$ cat src/rtl/pergate_accum_fj_pkg.sv
// Shared sumcheck definitions: field parameters mirrored from the field macros,
// and the accumulator state encoding decoded by the round controller.
`ifndef F_NBITS
`define F_NBITS 61
`endif
`ifndef F_Q
`define F_Q 61'h1FFF_FFFF_FFFF_FFFF
`endif

package pergate_accum_fj_pkg;

    localparam int unsigned FW     = `F_NBITS;
    localparam logic [FW-1:0] FQ   = `F_Q;
    localparam int unsigned NTERMS = 3;

    typedef logic [FW-1:0] fe_t;

    typedef enum logic [1:0] {
        ST_IDLE  = 2'd0,
        ST_ACCUM = 2'd1,
        ST_DONE  = 2'd2
    } accum_state_e;

endpackage

$ cat src/rtl/pergate_accum_fj_field_adder.sv
// Combinational modular add; operands must already be reduced below FQ.
module field_adder
    import pergate_accum_fj_pkg::*;
(
    input  logic [FW-1:0] a_i,
    input  logic [FW-1:0] b_i,
    output logic [FW-1:0] sum_o
);

    logic [FW:0] wide;
    logic [FW:0] fq_w;
    logic [FW:0] diff;

    always_comb begin
        fq_w  = {1'b0, FQ};
        wide  = {1'b0, a_i} + {1'b0, b_i};
        diff  = wide - fq_w;
        sum_o = (wide >= fq_w) ? diff[FW-1:0] : wide[FW-1:0];
    end

endmodule

$ cat src/rtl/pergate_accum_fj.sv
// Accumulates per-gate F_j(0..2) contribution triples modulo FQ and presents
// the round's sums once the programmed number of gates has been absorbed.
module pergate_accum_fj
    import pergate_accum_fj_pkg::*;
#(
    parameter int unsigned NGATES_BITS = 10
) (
    input  logic                          clk,
    input  logic                          rst,
    input  logic                          start,
    input  logic [NGATES_BITS-1:0]        ngates,
    input  logic                          in_valid,
    input  logic [NTERMS-1:0][FW-1:0]     in_data,
    output logic                          in_ready,
    output logic                          busy,
    output logic                          done,
    output logic                          done_pulse,
    output logic [NTERMS-1:0][FW-1:0]     fj
);

    accum_state_e                  state_q;
    logic [NGATES_BITS-1:0]        rem_q;
    logic [NTERMS-1:0][FW-1:0]     sum_q;
    logic [NTERMS-1:0][FW-1:0]     sum_d;
    logic                          in_ready_q;
    logic                          busy_q;
    logic                          done_q;
    logic                          done_pulse_q;

    for (genvar k = 0; k < NTERMS; k++) begin : g_add
        field_adder u_add (
            .a_i   (sum_q[k]),
            .b_i   (in_data[k]),
            .sum_o (sum_d[k])
        );
    end

    always_ff @(posedge clk) begin
        if (rst) begin
            state_q      <= ST_IDLE;
            rem_q        <= '0;
            sum_q        <= '0;
            in_ready_q   <= 1'b0;
            busy_q       <= 1'b0;
            done_q       <= 1'b0;
            done_pulse_q <= 1'b0;
        end else begin
            done_pulse_q <= 1'b0;
            case (state_q)
                ST_IDLE, ST_DONE: begin
                    if (start) begin
                        sum_q <= '0;
                        rem_q <= ngates;
                        if (ngates == '0) begin
                            state_q      <= ST_DONE;
                            done_q       <= 1'b1;
                            done_pulse_q <= 1'b1;
                            in_ready_q   <= 1'b0;
                            busy_q       <= 1'b0;
                        end else begin
                            state_q    <= ST_ACCUM;
                            done_q     <= 1'b0;
                            in_ready_q <= 1'b1;
                            busy_q     <= 1'b1;
                        end
                    end
                end
                ST_ACCUM: begin
                    if (in_valid) begin
                        sum_q <= sum_d;
                        rem_q <= rem_q - 1'b1;
                        // Final contribution: leave ACCUM on the same edge that absorbs it.
                        if (rem_q == NGATES_BITS'(1)) begin
                            state_q      <= ST_DONE;
                            done_q       <= 1'b1;
                            done_pulse_q <= 1'b1;
                            in_ready_q   <= 1'b0;
                            busy_q       <= 1'b0;
                        end
                    end
                end
                default: begin
                    state_q    <= ST_IDLE;
                    rem_q      <= '0;
                    in_ready_q <= 1'b0;
                    busy_q     <= 1'b0;
                    done_q     <= 1'b0;
                end
            endcase
        end
    end

    assign in_ready   = in_ready_q;
    assign busy       = busy_q;
    assign done       = done_q;
    assign done_pulse = done_pulse_q;
    assign fj         = sum_q;

endmodule

$ cat config.mk
export PLATFORM = asap7
export DESIGN_NAME = pergate_accum_fj
export DESIGN_NICKNAME = d
export VERILOG_FILES = /design/src/rtl/pergate_accum_fj_pkg.sv /design/src/rtl/pergate_accum_fj_field_adder.sv /design/src/rtl/pergate_accum_fj.sv
export SDC_FILE = /design/constraint.sdc
export NUM_CORES = 1
export LEC_CHECK = 0
export ABC_AREA = 0
export BUFFER_PORTS_ARGS = -buffer_cell BUFx2_ASAP7_75t_R
export CAP_MARGIN = 20
export CORE_ASPECT_RATIO = 1.4
export CORE_MARGIN = 0.5
export CORE_UTILIZATION = 30
export CORNER = TC
export CTS_BUF_LIST = BUFx4_ASAP7_75t_R BUFx8_ASAP7_75t_R
export CTS_CLUSTER_SIZE = 20
export DETAILED_ROUTE_END_ITERATION = 8
export PLACE_DENSITY = 0.45
export SLEW_MARGIN = 10
export SYNTH_ARGS = -nofsm -noshare
export SYNTH_HDL_FRONTEND = slang
export SYNTH_SLANG_ARGS = --single-unit
$ cat constraint.sdc
# times in ps, capacitances in fF
create_clock -name clk -period 880 [get_ports clk]
set_clock_uncertainty 5 [all_clocks]
set_input_delay 220 -clock clk [delete_from_list [all_inputs] [get_ports clk]]
set_output_delay 220 -clock clk [all_outputs]
set_load 5 [all_outputs]
==> results.md, run 1 <==
- The full die area is roughly 1600 µm².
- The total CTS buffers is 17.
- Of the total power, the share spent switching nets is 0.4082.
- After detailed routing, the total wire length is roughly 18000 µm.
- Among all flip-flop cells after synthesis, the most frequent one is DFFHQNx1.
- Dividing the final minimum period by the clock period gives 0.9334.
- The synthesis-to-finish area growth is 10.70%.
- The number of input and output port buffers inserted is about 380.
- The initial cell density of the core is 0.3010.
- The clock net sink count is 196.
- The share of synthesized registers carrying an async set or reset is 0.
- The later pin in the worst-skew pair is clocked with a latency of 78 ps.
- The placer's final routability congestion estimate is ~0.66.
- Gates resized during post-CTS repair numbered 0.
- The antenna cell count is 0.
- Setup repair after global routing left no endpoint under its margin.
- For this design the ratio of total power to cell area is roughly 2000 nW/µm².
- The run finished with clean final reports.
- From bottom edge to top edge, the die measures ~47 µm.
- The via-per-instance ratio is approximately 9.0.
- The portion of total power attributed to combinational logic is 0.512.
- After clock tree synthesis, the clock-pin slew on the worst setup and hold paths is 21 ps.
- Static timing analysis puts the maximum clock frequency at 1217 MHz.
- The number of max-cap violations is 0.
- The proportion of layout cells with a drive suffix above 1 is 0.4836.
- The overflow left after global routing is 0.
- The final standard cell utilization of the core is 0.3333.
- The routed wire length on M3 is slightly below 10000 µm.
- STA classifies the critical path startpoint as an input port.
- The total number of nets in the final design is around 4500.
- Synthesis produced a netlist whose cell count is 3895.
- The M3 capacity usage during global routing is 0.2994.
- The number of iterations in the first detailed-routing pass is 4.
- The type of the worst setup path is input port to flip-flop.
- Yosys attributes the largest share of cell area to DFFHQNx1 13%, XNOR2x2 11%, AND2x2 9.9%.
- The global routing usage summed across all routing layers is 0.1314.
- The maximum buffer depth of the clock tree is 2.
- In this run the tightest slew margin relative to its limit is 0.3063.
- The total count of hold-check failures in the final report is 0.
- The floorplan step defined a core boundary enclosing around 1500 µm².
- The design draws 1003 µW.
- For this run, global-route usage on M2 was measured as 0.2717.
- The internal portion of the total power is roughly 590 µW.
- The first global-routing pass estimated 24870 µm of wire.
- The top fanout value on the critical path is 11.
- The synthesized net count is a little over 4000.
- The length of routed wiring on M2 is ~6600 µm.
- The maximum ir drop on the vdd rail is approximately 1100 µV.
- The synthesized design contains around 200 register bits.
- The data required time of the critical path is roughly 940 ps.
- Summed over all cells, the static leakage comes to 0.4668 µW.
- The number of instances in the placed design is ~4700.
- The total length of routed M4 wires is roughly 1400 µm.
- The cell area that synthesis handed to floorplanning was ~450 µm².
- The first-iteration detailed-routing DRC count is between 800 and 900.
- Summed over all failing endpoints, the final setup total negative slack is 0 ps.
- The H-tree generated during clock tree synthesis spans 4 levels.
- The via count of the first global-routing pass is 37660.
- The HPWL after detailed placement is between 15000 and 20000 µm.
- For this run, the register share of the synthesized area comes to 0.1262.
- The final route contains roughly 43000 vias.
- Post-CTS timing repair inserted 0 buffers for setup.
- For this run, the number of standard cells in the final layout without fillers is between 4000 and 5000.
- After synthesis, the mean cell area works out to about 0.12 µm².
- For this design the total switching power over the nets is 409.5 µW.
- The number of design rule violations left after detail routing is 0.
- The number of cell rows is 170.
- For the pin with the worst max-slew slack, the measured transition is between 200 and 250 ps.
- The layer carrying the most global-route usage is M3.
- The time the worst path needs with I/O delays and setup is between 800 and 900 ps.
- The worst hold-check path type is flip-flop to flip-flop.
- The average wire per cell in the routed design is 3.794 µm.
- The number of distinct library cells after synthesis is 50.
- STA puts the critical path data arrival time at 885 ps.
- The final count of negative-setup-slack endpoints is 0.
- The clock network fraction of total power is 0.198.
- For this run, the number of Yosys warnings is 1.
- The boundary pin count is approximately 380.
- The type of destination of the critical path is a flip-flop.
- The buffer type at the clock tree root is BUFx8.
- Entering global routing, the biggest net connects approximately 110 pins.
- The library cell occupying the most area in the post-synthesis netlist is DFFHQNx1.
- The hold buffer count at cts is 0.
- The post-route antenna net violation count is 0.
- The setup slack on the worst flop-to-flop path is ~120 ps.
- The top cell type's share of synthesized area is 0.1262.
- The die width is around 34 µm.
- The share of power burned in registers is 0.290.
- In the global route stage, M4 resource usage came out at 0.03251.
- The max-slew violation count was 0.
- TritonCTS built the clock tree.
[metal layers]
metal / vias to the layer above / share of wire
M6: 0 / 0
M3: 2369 / 0.53
M2: 24700 / 0.36
M1: 15510 / -
M5: 2 / 0.026
M7: - / 0
M4: 296 / 0.078
[final cells by class]
class / instances / area [µm²]
Clock buffer: 23 / 3.805
Clock inverter: 8 / 0.6269
Fill cell: 7807 / 1003
Inverter: 289 / 12.82
Multi-Input combinational cell: 3319 / 375.9
Sequential cell: 196 / 57.15
Tap cell: 426 / 12.42
Timing Repair Buffer: 497 / 38.65
[sequential cells by signal, summed over array words and instances (netlist names)]
register    cells
done_pulse      1
state_q         2
fj            183
rem_q          10
[placed cells by master (no fill, tap or decap), drive strengths merged, types with 46 or more instances in the layout]
cell,instances
NOR2,53
DFFHQN,196
BUF,520
NAND3,49
OA21,156
XNOR2,307
AOI211,46
AND4,167
AND5,61
OA211,152
AO221,76
OR2,185
XOR2,105
NAND2,163
OAI21,62
AND3,278
AOI21,77
MAJ,53
OR3,73
AO22,97
AO21,255
INV,297
AND2,514
AO32,206
[Yosys cell counts, types with 5 or more instances]
cell type and n:
XOR2x2 103, AND3x1 277, AO21x1 253, OA21x2 156, AND5x1 60, AO32x1 206, AOI22x1 5, AND2x2 514
AOI211x1 46, DFFHQNx1 196, AOI21x1 77, AO221x1 76, OA22x2 8, OR5x1 13, INVx1 281, INVx2 6
NOR3x1 19, AO31x2 14, MAJx2 53, NOR2x1 53, AO22x1 97, OAI22x1 14, AND4x1 165, XNOR2x2 307
OR4x1 33, OR2x2 185, OR3x1 72, NAND2x1 163, BUFx2 79, OA31x2 21, AOI221x1 16, OAI21x1 62
OA211x2 152, OA222x2 5, AO211x2 24, BUFx3 7, NAND3x1 49
[path summary, 6_finish.rpt]
check | start | depth (start not counted) | endpoint
max | in_data[122] | 20 | fj[175]
max reg2reg | fj[122] | 20 | fj[175]
min | fj[48] | 1 | fj[48]
min reg2reg | fj[48] | 1 | fj[48]
[per-stage QoR]
| stage | cell area (µm²) | setup slack, ps | hold slack (ps) |
|---|---|---|---|
| global placement | 497.0 | -14.67 | 54.18 |
| CTS | 501.4 | 72.60 | 55.01 |
| detailed placement | 497.0 | -12.81 | 54.92 |
| finish | 501.4 | 58.60 | 54.92 |
| global route | 501.4 | 50.60 | 56.30 |
| floorplan | 452.9 | 39.50 | 51.01 |
[worst max-delay path, cell delays in order]
cell	delay, ps
BUFx2	15
AND2x2	22
FAx1	17
BUFx3	27
INVx1	18
AO221x1	33
AND5x1	50
OA211x2	35
AND5x2	38
AND4x1	37
AND5x1	45
AND5x1	48
AND5x1	52
AND4x2	43
AO31x2	33
BUFx3	34
AND4x2	50
BUFx3	23
NAND2x1	8
AO32x1	29
[power groups by stage]
stage | combinational, µW | clock [µW] | sequential (µW)
global route | 531 | 210 | 292
floorplan | 391 | 0 | 300
detailed placement | 509 | 0 | 302
global placement | 510 | 0 | 302
CTS | 511 | 202 | 291
finish | 514 | 199 | 291
[cells by family (layout without fill, tap and decap cells)]
kind of cell	Yosys count	in the layout	synth area share
fa+ha+maj	56	56	0.01671
compound gates	1243	1243	0.3341
xor+xnor	412	412	0.1460
buf+inv	380	817	0.04384
simple gates	1608	1608	0.3332
flops	196	196	0.1262
(Power assumes the default switching activity.)
==> inputs of run 2 (changes only) <==
Settings changed: ABC_AREA 0 to 1.
==> results.md, run 2 <==
- The type of the worst setup path is input port to flip-flop.
- The internal cell power came to 606.9 µW (+2.3%).
- In the synthesized netlist the dominant register cell turns out to be DFFHQNx1.
- Ranked by instance count, the synthesized netlist is headed by 1182 x NAND2x1, 895 x AOI21x1, 887 x NOR2x1.
- The worst hold-check path type is flip-flop to flip-flop.
- The setup slack on the worst flop-to-flop path was 183 ps (+64 ps).
- The number of distinct library cells after synthesis was 45 (-10%).
- In the layout the commonest cells are 1182 x NAND2x1, 895 x AOI21x1, 887 x NOR2x1, 853 x INVx1, 651 x OAI21x1.
- The sequential fraction of the synthesis area came to 0.08892 (-0.03726).
- The kind of launch point of the worst setup path is an input port.
- The initial cell density of the core is 0.3018 (+0.0007963).
- The full die area is 2237 µm² (+41%).
- The number of max-cap violations is 0 (unchanged).
- The fill cell instance count of the final layout came to 11210 (+44%).
- The number of design rule violations left after detail routing came to 0 (unchanged).
- The compound-cell area share of the yosys netlist is 0.3060 (-0.02806).
- Traced cell by cell, the critical path runs through BUFx2 -> INVx1 -> NOR2x1 -> FAx1 -> INVx1 -> OAI21x1 -> AOI21x1 -> NAND3x1 -> AOI21x1 -> OAI21x1 -> NAND3x1 -> NAND2x1 -> INVx1 -> NAND2x1 -> NOR2x2 -> NAND2x1 -> NOR2x1 -> NAND2x1 -> OAI21x1 -> BUFx6f -> NAND2x1 -> AND2x2 -> NAND2x1 -> AOI21x1.
- The peak per-stage delay on the critical path was 44 ps (-8 ps).
- The post-cts sizing count is 0 (unchanged).
- The via-per-instance ratio is 7.338 (-19%).
- The boundary pin count is 384 (unchanged).
- The core outline area is 2129 µm² (+42%).
- The final count of negative-setup-slack endpoints is 0 (unchanged).
- The post-route antenna net violation count was 0 (unchanged).
- The via count of the first global-routing pass was 46960 (+25%).
- The share of synthesized registers carrying an async set or reset came to 0 (unchanged).
- The leakage power is 0.5595 µW (+20%).
- The synthesized net count is 6354 (+55%).
- The max-slew violation count is 0 (unchanged).
- The vertical extent of the die was 55.77 µm (+19%).
- The number of instances on the worst hold path is 1 (unchanged).
- The cell area after synthesis came to 642.7 µm² (+42%).
- The fraction of the mapped netlist area in adder cells is 0.001974 (-0.01473).
- The placed wire-length estimate is 19790 µm (+31%).
- The post-layout instance area was 682.7 µm² (+36%).
- By area, the combinational part of the netlist is dominated by simple AND/OR/NAND/NOR gates.
- The startpoint identified for the worst register-to-register timing path is fj[1].
- The slew at the pin closest to its max-slew limit is 242.8 ps (+20.82 ps).
- The total number of nets in the final design was 6675 (+48%).
- The largest net degree at the start of global routing is 60 (-46%).
- The flow ran to the end, and the final reports show no timing, DRC or antenna violations.
- Among all cell types in the netlist, the one instantiated most often is NAND2x1.
- The top cell type's share of synthesized area was 0.1624 (+0.03623).
- The capturing point of the worst reg2reg path is fj[6].
- Counting stages on the worst path, the most repeated cell is NAND2x1.
- The net switching power was 559.8 µW (+37%).
- The data required time of the critical path is 953 ps (+9 ps).
- TritonCTS built the clock tree.
- The simple-gate share of the synthesized area is 0.3973 (+0.06410).
- The global routing usage summed across all routing layers came to 0.1173 (-0.01409).
- The buffers plus inverters on the worst setup path is 5 (unchanged).
- The total count of hold-check failures in the final report is 0 (unchanged).
- The buffers inserted during post-CTS setup optimization is 0 (unchanged).
- The synthesized flop and latch total was 196 (unchanged).
- The power density over the cells is 1710 nW/µm² (-15%).
- The count of vias placed by the detailed router came to 51270 (+20%).
- The maximum ir drop on the vdd rail is 796.9 µV (-27%).
- The first-pass GRT wire length came to 30860 µm (+24%).
- The xor and xnor fraction of the mapped netlist area is 0.1175 (-0.02845).
- The achievable clock frequency is 1321 MHz (+8.5%).
- The number of warnings reported in the yosys synthesis log is 1 (unchanged).
- The post-route setup TNS is 0 ps (unchanged).
- The synthesized instance count is 6154 (+58%).
- The most frequent standard cell in the layout excluding fill and tap cells is NAND2x1.
- The share of the clock period used by the worst path is 0.8604 (-0.07299).
- The placer's final routability congestion estimate is 0.6289 (-5.1%).
- The maximum buffer depth of the clock tree is 3 (+1).
- The die width came to 40.12 µm (+19%).
- The placed cell area is 677.5 µm² (+36%).
- The first-iteration detailed-routing DRC count came to 541 (-36%).
- The post-placement setup slack is 54.24 ps (+67.04 ps).
- The depth of the worst register-to-register path is 22 (+10%).
- The antenna cell count is 0 (unchanged).
- Setup repair after global routing left no endpoint under its margin.
- The number of levels the H-tree was split into is 4 (unchanged).
- The top fanout value on the critical path came to 41 (+30).
- By area the synthesized netlist is led by AOI21x1 16%, NAND2x1 16%, NOR2x1 12%.
- The later-pin clock latency in the skew report is 95 ps (+17 ps).
- The minimum setup slack in the final design is 122.8 ps (+64.23 ps).
- The arrival time at the worst endpoint is 830 ps (-55 ps).
- The area growth from synthesis to layout is 6.220%.
- The flip-flop count of the largest register, all copies and words added is 183 (unchanged).
- The number of cell rows is 202 (+19%).
- The family with the most delay on the worst path is simple AND/OR/NAND/NOR gates.
- The largest individual stage delay along the critical path comes from the cell NAND3x1.
- The time the worst path needs with I/O delays and setup was 757.2 ps (-64.23 ps).
- The total CTS buffers is 25 (+8).
- The mean instance size in the synthesized netlist is 0.1044 µm² (-10%).
- The number of iterations in the first detailed-routing pass is 6 (+2).
- The clock network fraction of total power is 0.193 (-0.005).
- The proportion of layout cells with a drive suffix above 1 is 0.2156 (-0.2681).
- The clock net sink count is 196 (unchanged).
- The clock-pin transition on the worst setup and hold timing paths came to 23 ps (about the same).
- The type of destination of the critical path is a flip-flop.
- The share of power burned in registers came to 0.252 (-0.038).
- The total wirelength of the detailed-routed design is 22190 µm (+23%).
- The worst hold path begins at rem_q[9].
- The worst-case headroom to the max-slew limit is 0.2413 (-0.06505).
- The average wire per cell in the routed design came to 3.176 µm (-16%).
- The portion of total power attributed to combinational logic is 0.555 (+0.043).
- The hold buffer count at cts was 0 (unchanged).
- The switching portion of total power is 0.4796 (+0.07138).
- The buffer type at the clock tree root is BUFx8.
- The library cell occupying the most area in the post-synthesis netlist is AOI21x1.
- The number of input and output port buffers inserted is 383 (unchanged).
- The hold-critical path endpoint is rem_q[9].
- The overflow left after global routing came to 0 (unchanged).
run 2: power groups by stage:
stage | Clock, µW | Sequential (µW) | Combinational, µW
after global placement | 0 | 305 | 648
final | 225 | 294 | 648
after floorplan | 0 | 301 | 533
after detailed placement | 0 | 305 | 648
after CTS | 232 | 295 | 650
after global routing | 242 | 295 | 675
run 2: layer usage:
layer,global-route usage,wire length (µm),vias to the layer above
M7,0,0,-
M3,0.2913,12860,1824
M1,-,-,20050
M4,0.01806,1029,369
M2,0.2236,7591,29030
M6,0,1,0
M5,0.02448,710,2
run 2: layout make-up:
cell class	count	area, µm²	area share
well taps	506	14.76	0.02161
repair buffers	422	32.19	0.04715
multi-input cells	4855	528.9	0.7747
clock buffers	29	4.855	0.007112
clock inverters	4	0.3062	0.0004485
inverters	975	44.57	0.06529
flip-flops and latches	196	57.15	0.08372
run 2: metrics by stage:
stage / instances / hold slack (ps) / power, µW / util
after floorplan: 6154 / 59.37 / 833.5 / -
after global placement: 6954 / 63.03 / 953.7 / 0.3182
after detailed placement: 6954 / 64.73 / 953.6 / 0.3182
after CTS: 6987 / 65.67 / 1176 / 0.3206
after global routing: 6987 / 67.74 / 1212 / 0.3206
final: 6987 / 65.00 / 1167 / 0.3206
run 2: how the worst max path moves through the flow:
stage	startpoint	to	slack, ps	depth (start not counted)
2_1_floorplan	in_data[0]	fj[49]	167	21
3_3_place_gp	in_data[122]	fj[125]	56	23
5_1_grt	in_data[0]	fj[6]	118	24
6_report	in_data[0]	fj[6]	123	24
3_5_place_dp	in_data[122]	fj[127]	54	23
4_1_cts	in_data[122]	fj[128]	157	23
run 2: logic make-up after synthesis:
group                    Yosys count
AND/OR/NAND/NOR                 2664
AO/OA/AOI/OAI                   1713
buffers and inverters           1103
XOR/XNOR                         470
flip-flops                       196
adder cells (fa/ha/maj)            8
==> inputs of run 3 (changes only) <==
Settings changed: ABC_AREA 1 to default, CORE_UTILIZATION 30 to 60, PLACE_DENSITY 0.45 to 0.8.
==> results.md, run 3 (synthesized netlist as in run 1, its figures left out) <==
- The proportion of layout cells with a drive suffix above 1 is 0.4766 (+0.2610).
- STA classifies the critical path endpoint as a flip-flop.
- The number of input and output port buffers inserted was 383 (unchanged).
- The fill cell instance count of the final layout is 4422 (-61%).
- The global routing usage summed across all routing layers is 0.2038 (+0.08650).
- The max-slew violation count came to 0 (unchanged).
- The achievable clock frequency is 1232 MHz (-6.7%).
- The worst hold-check path type is flip-flop to flip-flop.
- The number of levels the H-tree was split into is 4 (unchanged).
- The power density over the cells is 1984 nW/µm² (+16%).
- The total wirelength of the detailed-routed design was 14250 µm (-36%).
- The buffers inserted during post-CTS setup optimization came to 0 (unchanged).
- The placed wire-length estimate is 11730 µm (-41%).
- The initial cell density of the core was 0.6034 (+0.3016).
- The number of instances in the placed design was 4482 (-36%).
- The post-cts sizing count is 0 (unchanged).
- The core outline area is 750.6 µm² (-65%).
- The via count of the first global-routing pass was 37370 (-20%).
- The total count of hold-check failures in the final report is 0 (unchanged).
- The type of the worst setup path is input port to flip-flop.
- The total number of nets in the final design came to 4461 (-33%).
- The boundary pin count is 384 (unchanged).
- The total length of routed M4 wires was 1894 µm (+84%).
- The number of cell rows is 120 (-41%).
- The worst-case headroom to the max-slew limit was 0.02141 (-0.2199).
- The number of standard cells in the final layout excluding fillers came to 4514 (-35%).
- The origin of the critical flop-to-flop path is fj[122].
- The flow ran to the end, and the final reports show no timing, DRC or antenna violations.
- The length of routed wiring on M2 is 3924 µm (-48%).
- The time the worst path needs with I/O delays and setup is 811.4 ps (+54.21 ps).
- The minimum setup slack in the final design came to 68.63 ps (-54.21 ps).
- The maximum ir drop on the vdd rail was 944.4 µV (+19%).
- Following the worst setup path forward leads to its endpoint at fj[126].
- The share of the clock period used by the worst path is 0.9220 (+0.06160).
- The total CTS buffers is 17 (-32%).
- In the layout the commonest cells are 514 x AND2x2, 383 x BUFx2, 307 x XNOR2x2, 280 x INVx1, 277 x AND3x1.
- The later-pin clock latency in the skew report was 76 ps (-19 ps).
- The antenna cell count is 0 (unchanged).
- The first-iteration detailed-routing DRC count came to 1049 (+94%).
- The post-layout instance area is 491.7 µm² (-28%).
- The final count of negative-setup-slack endpoints came to 0 (unchanged).
- The maximum buffer depth of the clock tree was 2 (-1).
- Compared with the post-synthesis result, the final layout area differs by 8.563%.
- The hold buffer count at cts is 0 (unchanged).
- The vertical extent of the die is 33.51 µm (-40%).
- The post-route antenna net violation count came to 0 (unchanged).
- The via-per-instance ratio was 9.411 (+28%).
- The depth of the worst register-to-register path is 19 (-14%).
- The largest net degree at the start of global routing is 88 (+47%).
- The capturing point of the worst reg2reg path is fj[126].
- The full die area is 811.6 µm² (-64%).
- The clock-pin transition on the worst setup and hold timing paths came to 22 ps (about the same).
- The total power after layout is 975.6 µW (-16%).
- The count of vias placed by the detailed router is 42480 (-17%).
- The average wire per cell in the routed design was 3.157 µm (-0.61%).
- The first-pass GRT wire length is 20460 µm (-34%).
- The data required time of the critical path came to 937 ps (-17 ps).
- The worst setup path is launched from an input port.
- The clock net sink count is 196 (unchanged).
- The number of iterations in the first detailed-routing pass is 8 (+2).
- The die width came to 24.22 µm (-40%).
- Setup repair after global routing left no endpoint under its margin.
- The buffer type at the clock tree root is BUFx8.
- The most critical setup path has its startpoint at in_data[122].
- The top fanout value on the critical path was 31 (-24%).
- The leakage power is 0.4576 µW (-18%).
- The arrival time at the worst endpoint is 868 ps (+38 ps).
- The post-placement setup slack is 0.8657 ps (-53.37 ps).
- The number of design rule violations left after detail routing is 0 (unchanged).
- The placed cell area is 486.4 µm² (-28%).
- The number of max-cap violations is 0 (unchanged).
- The overflow left after global routing is 0 (unchanged).
- TritonCTS built the clock tree.
- The flip-flop count of the largest register, all copies and words added is 183 (unchanged).
- The placer's final routability congestion estimate is 0.6794 (+8.0%).
- Leaving out fill and tap cells, the most frequent cell in the layout is AND2x2.
- The routed wire length on M3 was 7443 µm (-42%).
- The post-route setup TNS was 0 ps (unchanged).
- The slew at the pin closest to its max-slew limit is 313.1 ps (+70.36 ps).
- The setup slack on the worst flop-to-flop path is 134 ps (-48 ps).
-- run 3: worst min path at each step --
| stage | from | end | depth (start not counted) |
|---|---|---|---|
| 2_1_floorplan | fj[12] | fj[12] | 1 |
| 3_3_place_gp | fj[96] | fj[96] | 1 |
| 3_5_place_dp | fj[110] | fj[110] | 1 |
| 4_1_cts | fj[110] | fj[110] | 1 |
| 5_1_grt | fj[110] | fj[110] | 1 |
| 6_report | fj[96] | fj[96] | 1 |
-- run 3: critical path: stages --
cell and delay [ps]:
BUFx2 15, AND2x2 22, FAx1 26, INVx1 28, AO221x1 36, AND5x1 46
OA211x2 32, AND5x2 37, AND4x1 37, AND5x1 45, AND5x1 49, AND5x1 50
AND4x2 41, AO31x2 32, BUFx24 32, BUFx3 33, NAND3x1 15, XNOR2x2 30
AO32x1 24
-- run 3: cell type report --
type / instances / area, µm² / share of cell area
Inverter: 289 / 12.82 / 0.02606
Tap cell: 240 / 6.998 / 0.01423
Clock inverter: 15 / 2.362 / 0.004804
Sequential cell: 196 / 57.15 / 0.1162
Multi-Input combinational cell: 3319 / 375.9 / 0.7645
Clock buffer: 17 / 2.974 / 0.006049
Timing Repair Buffer: 438 / 33.49 / 0.06811
-- run 3: through the flow --
step	hold slack, ps	utilization
detailed placement	53.90	0.6480
global placement	53.27	0.6480
CTS	53.88	0.6551
floorplan	51.01	-
finish	54.14	0.6551
global route	55.18	0.6551
-- run 3: power by group --
group	internal, µW	leakage (µW)	total [µW]	switching [µW]
clock network	75.7	0.00591	192	117
registers	280	0.0433	290	10.3
logic	221	0.408	493	272
total	577	0.458	976	399
-- run 3: per-layer routing --
metal | share of wire | global-route usage
M7 | 0.0015 | 0.002683
M6 | 0.0011 | 0.0001554
M5 | 0.067 | 0.08605
M4 | 0.13 | 0.05127
M3 | 0.52 | 0.4595
M2 | 0.28 | 0.3858
